**src/rtl/clk_div_bank.sv**
```systemverilog
// Bank of NCH programmable clock dividers with tick strobes, per-channel enable,
// and shadowed (apply-at-wrap) or immediate-restart divide reconfiguration.
module clk_div_bank #(
  parameter int NCH         = 4,
  parameter int CNT_W       = 16,
  parameter int DEFAULT_DIV = 2200,
  localparam int CH_W       = (NCH > 1) ? $clog2(NCH) : 1
) (
  input  logic             clk,
  input  logic             rst_n,
  input  logic [NCH-1:0]   en,
  input  logic             cfg_wr,
  input  logic [CH_W-1:0]  cfg_ch,
  input  logic [CNT_W-1:0] cfg_div,
  input  logic             cfg_restart,
  output logic [NCH-1:0]   sclk,
  output logic [NCH-1:0]   tick,
  output logic [NCH-1:0]   pending
);

  for (genvar g = 0; g < NCH; g++) begin : g_ch
    logic [CNT_W-1:0] cnt_q, cnt_d;
    logic [CNT_W-1:0] div_q, div_d;
    logic [CNT_W-1:0] shadow_q, shadow_d;
    logic             sclk_q, sclk_d;
    logic             tick_q, tick_d;
    logic             pend_q, pend_d;
    logic             hit;
    logic             wrap;

    // Channel indices are all < NCH, so an out-of-range cfg_ch never matches.
    assign hit  = cfg_wr && (cfg_ch == CH_W'(g));
    assign wrap = en[g] && (cnt_q == div_q);

    always_comb begin
      cnt_d    = cnt_q;
      div_d    = div_q;
      shadow_d = shadow_q;
      sclk_d   = sclk_q;
      tick_d   = 1'b0;
      pend_d   = pend_q;
      if (hit && cfg_restart) begin
        div_d  = cfg_div;
        cnt_d  = '0;
        sclk_d = 1'b0;
        pend_d = 1'b0;
      end else begin
        if (wrap) begin
          cnt_d  = '0;
          sclk_d = ~sclk_q;
          tick_d = ~sclk_q;
          // A write landing on the wrap edge bypasses the shadow entirely.
          if (hit) begin
            div_d  = cfg_div;
            pend_d = 1'b0;
          end else if (pend_q) begin
            div_d  = shadow_q;
            pend_d = 1'b0;
          end
        end else if (en[g]) begin
          cnt_d = cnt_q + CNT_W'(1);
        end
        if (hit && !wrap) begin
          shadow_d = cfg_div;
          pend_d   = 1'b1;
        end
      end
    end

    always_ff @(posedge clk or negedge rst_n) begin
      if (!rst_n) begin
        cnt_q    <= '0;
        div_q    <= CNT_W'(DEFAULT_DIV);
        shadow_q <= '0;
        sclk_q   <= 1'b0;
        tick_q   <= 1'b0;
        pend_q   <= 1'b0;
      end else begin
        cnt_q    <= cnt_d;
        div_q    <= div_d;
        shadow_q <= shadow_d;
        sclk_q   <= sclk_d;
        tick_q   <= tick_d;
        pend_q   <= pend_d;
      end
    end

    assign sclk[g]    = sclk_q;
    assign tick[g]    = tick_q;
    assign pending[g] = pend_q;
  end

endmodule

```
**config.mk**
```make
export PLATFORM = asap7
export DESIGN_NAME = clk_div_bank
export DESIGN_NICKNAME = d
export VERILOG_FILES = /design/src/rtl/clk_div_bank.sv
export SDC_FILE = /design/constraint.sdc
export NUM_CORES = 1
export LEC_CHECK = 0
export CAP_MARGIN = 20
export CORE_AREA = 1.2 1.2 18.6 18.8
export CORNER = TC
export DETAILED_ROUTE_END_ITERATION = 12
export DIE_AREA = 0 0 19.8 20
export DONT_BUFFER_PORTS = 1
export PLACE_DENSITY = 0.74
export SETUP_SLACK_MARGIN = 30.0
export SLEW_MARGIN = 25
export SYNTH_ARGS = -nofsm -noshare
export SYNTH_HDL_FRONTEND = slang
export SYNTH_SLANG_ARGS = --single-unit
```
**constraint.sdc**
```tcl
# times in ps, capacitances in fF
create_clock -name clk -period 370 [get_ports clk]
set_input_delay 18.5 -clock clk [delete_from_list [all_inputs] [get_ports clk]]
set_output_delay 18.5 -clock clk [all_outputs]
set_load 2 [all_outputs]
```
==> results.py <==
metrics = {
    "setup_path": {
        "cp.required_ps": 450,
        "critPathMaxFanout": 16,
        "worst_ep_arrival_time_ps": 416,
        "setup.worst_path.start_class": "flop",
        "worst-setup-path-type": "reg -> reg",
        "endpoint_kind": "flop",
    },
    "sta": {
        "hold_slack_ps": 4.228,
        "clock_skew_ps": 8.493,
        "max_freq_ghz": 2.977,
        "final.min_clock_period_ps": 335.9,
        "worst_slew_margin_rel": 0.2931,
        "rsz0062_at_grt": "yes",
        "hold_viol": 0,
        "tightest_slew_ps": 226.2,
        "tns_ps": 0,
        "setup_viol": 0,
        "period_share": 0.9078,
        "setup_ws_ps": 34.11,
        "maxSlewViolCount": 0,
    },
    "place": {
        "io_buffers": 0,
        "dp.cells": 1318,
        "hpwl_um": 2297,
        "gp_congestion": 0.5717,
        "pre_cts_ws_ps": 31.22,
        "place_area_um2": 173.6,
    },
    "die": {
        "core_um2": 299.5,
        "placement_rows": 64,
        "start_util": 0.5483,
        "dieHeight_um": 20,
        "die-area_um2": 396.0,
        "ios": 38,
        "die-width_um": 19.80,
    },
    "synthesis": {
        "synthFlopType": "DFFASRHQNx1",
        "ys_seq_elements": 204,
        "yosys-top-cells-count": "DFFASRHQNx1, INVx1, AOI22x1",
        "syn_inst": 1026,
        "synth.distinct_cells": 43,
        "ys_warn_count": 1,
        "yosysMostFrequentCell": "DFFASRHQNx1",
        "ys_top_cells_by_area": "DFFASRHQNx1, AOI22x1, AO22x1",
        "ys_seq_area_frac": 0.4709,
        "synth_top_area_cell": "DFFASRHQNx1",
        "async_flop_share": 1.000,
        "avgSynthCellArea_um2": 0.1601,
        "synth_area_um2": 164.2,
        "synth_top_area_frac": 0.4709,
    },
    "global_route": {
        "grt_pass1_wl_um": 5633,
        "grtUsageTotal": 0.1090,
        "grt_pass1_vias": 10340,
        "grt_max_degree": 111,
        "overflow": 0,
    },
    "clock_tree": {
        "clk_latency_ps": 101,
        "clk_path_buf_depth": 3,
        "clock-sinks": 204,
        "htree_levels": 1,
        "path_clk_slew_ps": 15,
        "tritoncts.num_buffers": 26,
        "root_buffer": "BUFx4",
        "cts_tree": "done",
    },
    "power_and_ir_drop": {
        "p_comb_frac": 0.315,
        "clockPowerShare": 0.255,
        "peakVddDrop_v": 0.003450,
        "internal_power_mw": 1.469,
        "swShare": 0.3267,
        "leakagePower_nw": 129.8,
        "power.share.sequential": 0.430,
        "pwr_density_cell_mw_per_mm2": 11390,
        "total_power_mw": 2.182,
        "p_sw_uw": 712.9,
    },
    "layout": {
        "fin_nets": 1392,
        "syn_to_final_growth_pct": 16.65,
        "num-fill-cells": 1461,
        "fin_area_um2": 191.6,
        "layout-drive-gt1-share": 0.2777,
        "stdcell_count": 1507,
        "n_antenna_cell": 0,
        "fin_util": 0.6396,
    },
    "flow_run": {
        "cap_violations": 0,
    },
    "detailed_routing": {
        "dr_total_vias": 11630,
        "avgViaCountPerCell": 7.715,
        "routedWlPerCell_um": 2.407,
        "ant_nets": 0,
        "dr.pass1.iters": 4,
        "drtIter0Drc": 280,
        "routed_wl_um": 3627,
        "drc": 0,
    },
    "worst_hold_path": {
        "hold_path.class": "in -> reg",
    },
    "outcome": {
        "status": "finished clean",
    },
}
==> layout make-up <==
type,count,area (µm²),share of cell area
tie cells,204,8.923,0.04658
inverters,88,3.893,0.02032
well taps,128,3.732,0.01948
multi-input cells,659,76.53,0.3995
repair buffers,183,14.73,0.07686
clock inverters,2,0.1895,0.0009893
clock buffers,39,6.255,0.03265
flip-flops and latches,204,77.33,0.4037
==> critical path, cell delays in order (launching register included) <==
cell         delay (ps)
DFFASRHQNx1          81
BUFx3                31
XOR2x2               26
OR4x1                41
NOR2x1               20
AOI211x1             24
BUFx3                46
OAI22x1              22
BUFx2                23
==> routing by layer <==
layer | GRT usage | wire length (µm) | vias to the layer above
M1 | - | - | 4161
M2 | 0.2668 | 1258 | 6535
M3 | 0.2208 | 1809 | 860
M4 | 0.02916 | 485 | 71
M5 | 0.01624 | 74 | 0
M6 | 0 | 0 | 0
M7 | 0 | 0 | -
==> kinds of logic (layout without fill, tap and decap cells) <==
family,count (synthesis),count (layout),share of synthesized area
AOI/OAI and AO/OA,286,286,0.2272
xor gates and xnor gates,64,64,0.06259
buffers and inverters,162,312,0.06374
and+or+nand+nor,309,309,0.1753
other,1,204,0.0002663
DFF,204,204,0.4709
==> power by group through the flow <==
stage	Sequential (mW)	Clock (mW)	Combinational, mW
CTS	0.940	0.559	0.655
global placement	0.951	0	0.584
detailed placement	0.953	0	0.592
floorplan	0.923	0	0.556
global route	0.947	0.582	0.719
finish	0.938	0.556	0.688
==> state kept, by name, summed over array words and instances (netlist names) <==
register       count
g_ch.pend_q        4
g_ch.div_q        64
g_ch.shadow_q     64
g_ch.tick_q        4
g_ch.cnt_q        64
g_ch.sclk_q        4
==> timing repair <==
item	CTS	global route
endpoints found under the setup margin	5	62
hold endpoints to repair	397	1
hold buffers	134	1
setup buffers	1	12
pin swaps	0	2
==> cells in the final DEF (no fill, tap or decap), types with 6 or more instances in the layout <==
| master | count |
|---|---|
| OR4x1 | 25 |
| OA21x2 | 35 |
| OR3x1 | 48 |
| AO22x1 | 64 |
| BUFx8 | 32 |
| OR2x2 | 6 |
| OR5x1 | 13 |
| AO21x1 | 28 |
| DFFASRHQNx1 | 204 |
| NAND2x1 | 72 |
| INVx1 | 85 |
| AND3x1 | 56 |
| NOR2x1 | 24 |
| TIEHIx1 | 204 |
| BUFx2 | 138 |
| XNOR2x2 | 44 |
| AND4x1 | 20 |
| BUFx3 | 41 |
| AND2x2 | 25 |
| XOR2x2 | 19 |
| BUFx6f | 6 |
| OAI21x1 | 22 |
| AOI22x1 | 73 |
| OAI22x1 | 43 |
==> path summary, 6_finish.rpt <==
path	depth (start not counted)	end	startpoint	slack [ps]
max	8	g_ch[3].shadow_q[2]	g_ch[3].cnt_q[3]	34
min	5	g_ch[2].cnt_q[0]	en[2]	4
max reg2reg	8	g_ch[3].shadow_q[2]	g_ch[3].cnt_q[3]	34
min reg2reg	1	g_ch[1].shadow_q[0]	g_ch[1].shadow_q[0]	55
max in group asynchronous	8	g_ch[3].pend_q	rst_n	236
min in group asynchronous	7	g_ch[0].div_q[7]	rst_n	16
No activity file was read; power rests on OpenSTA's default activity.
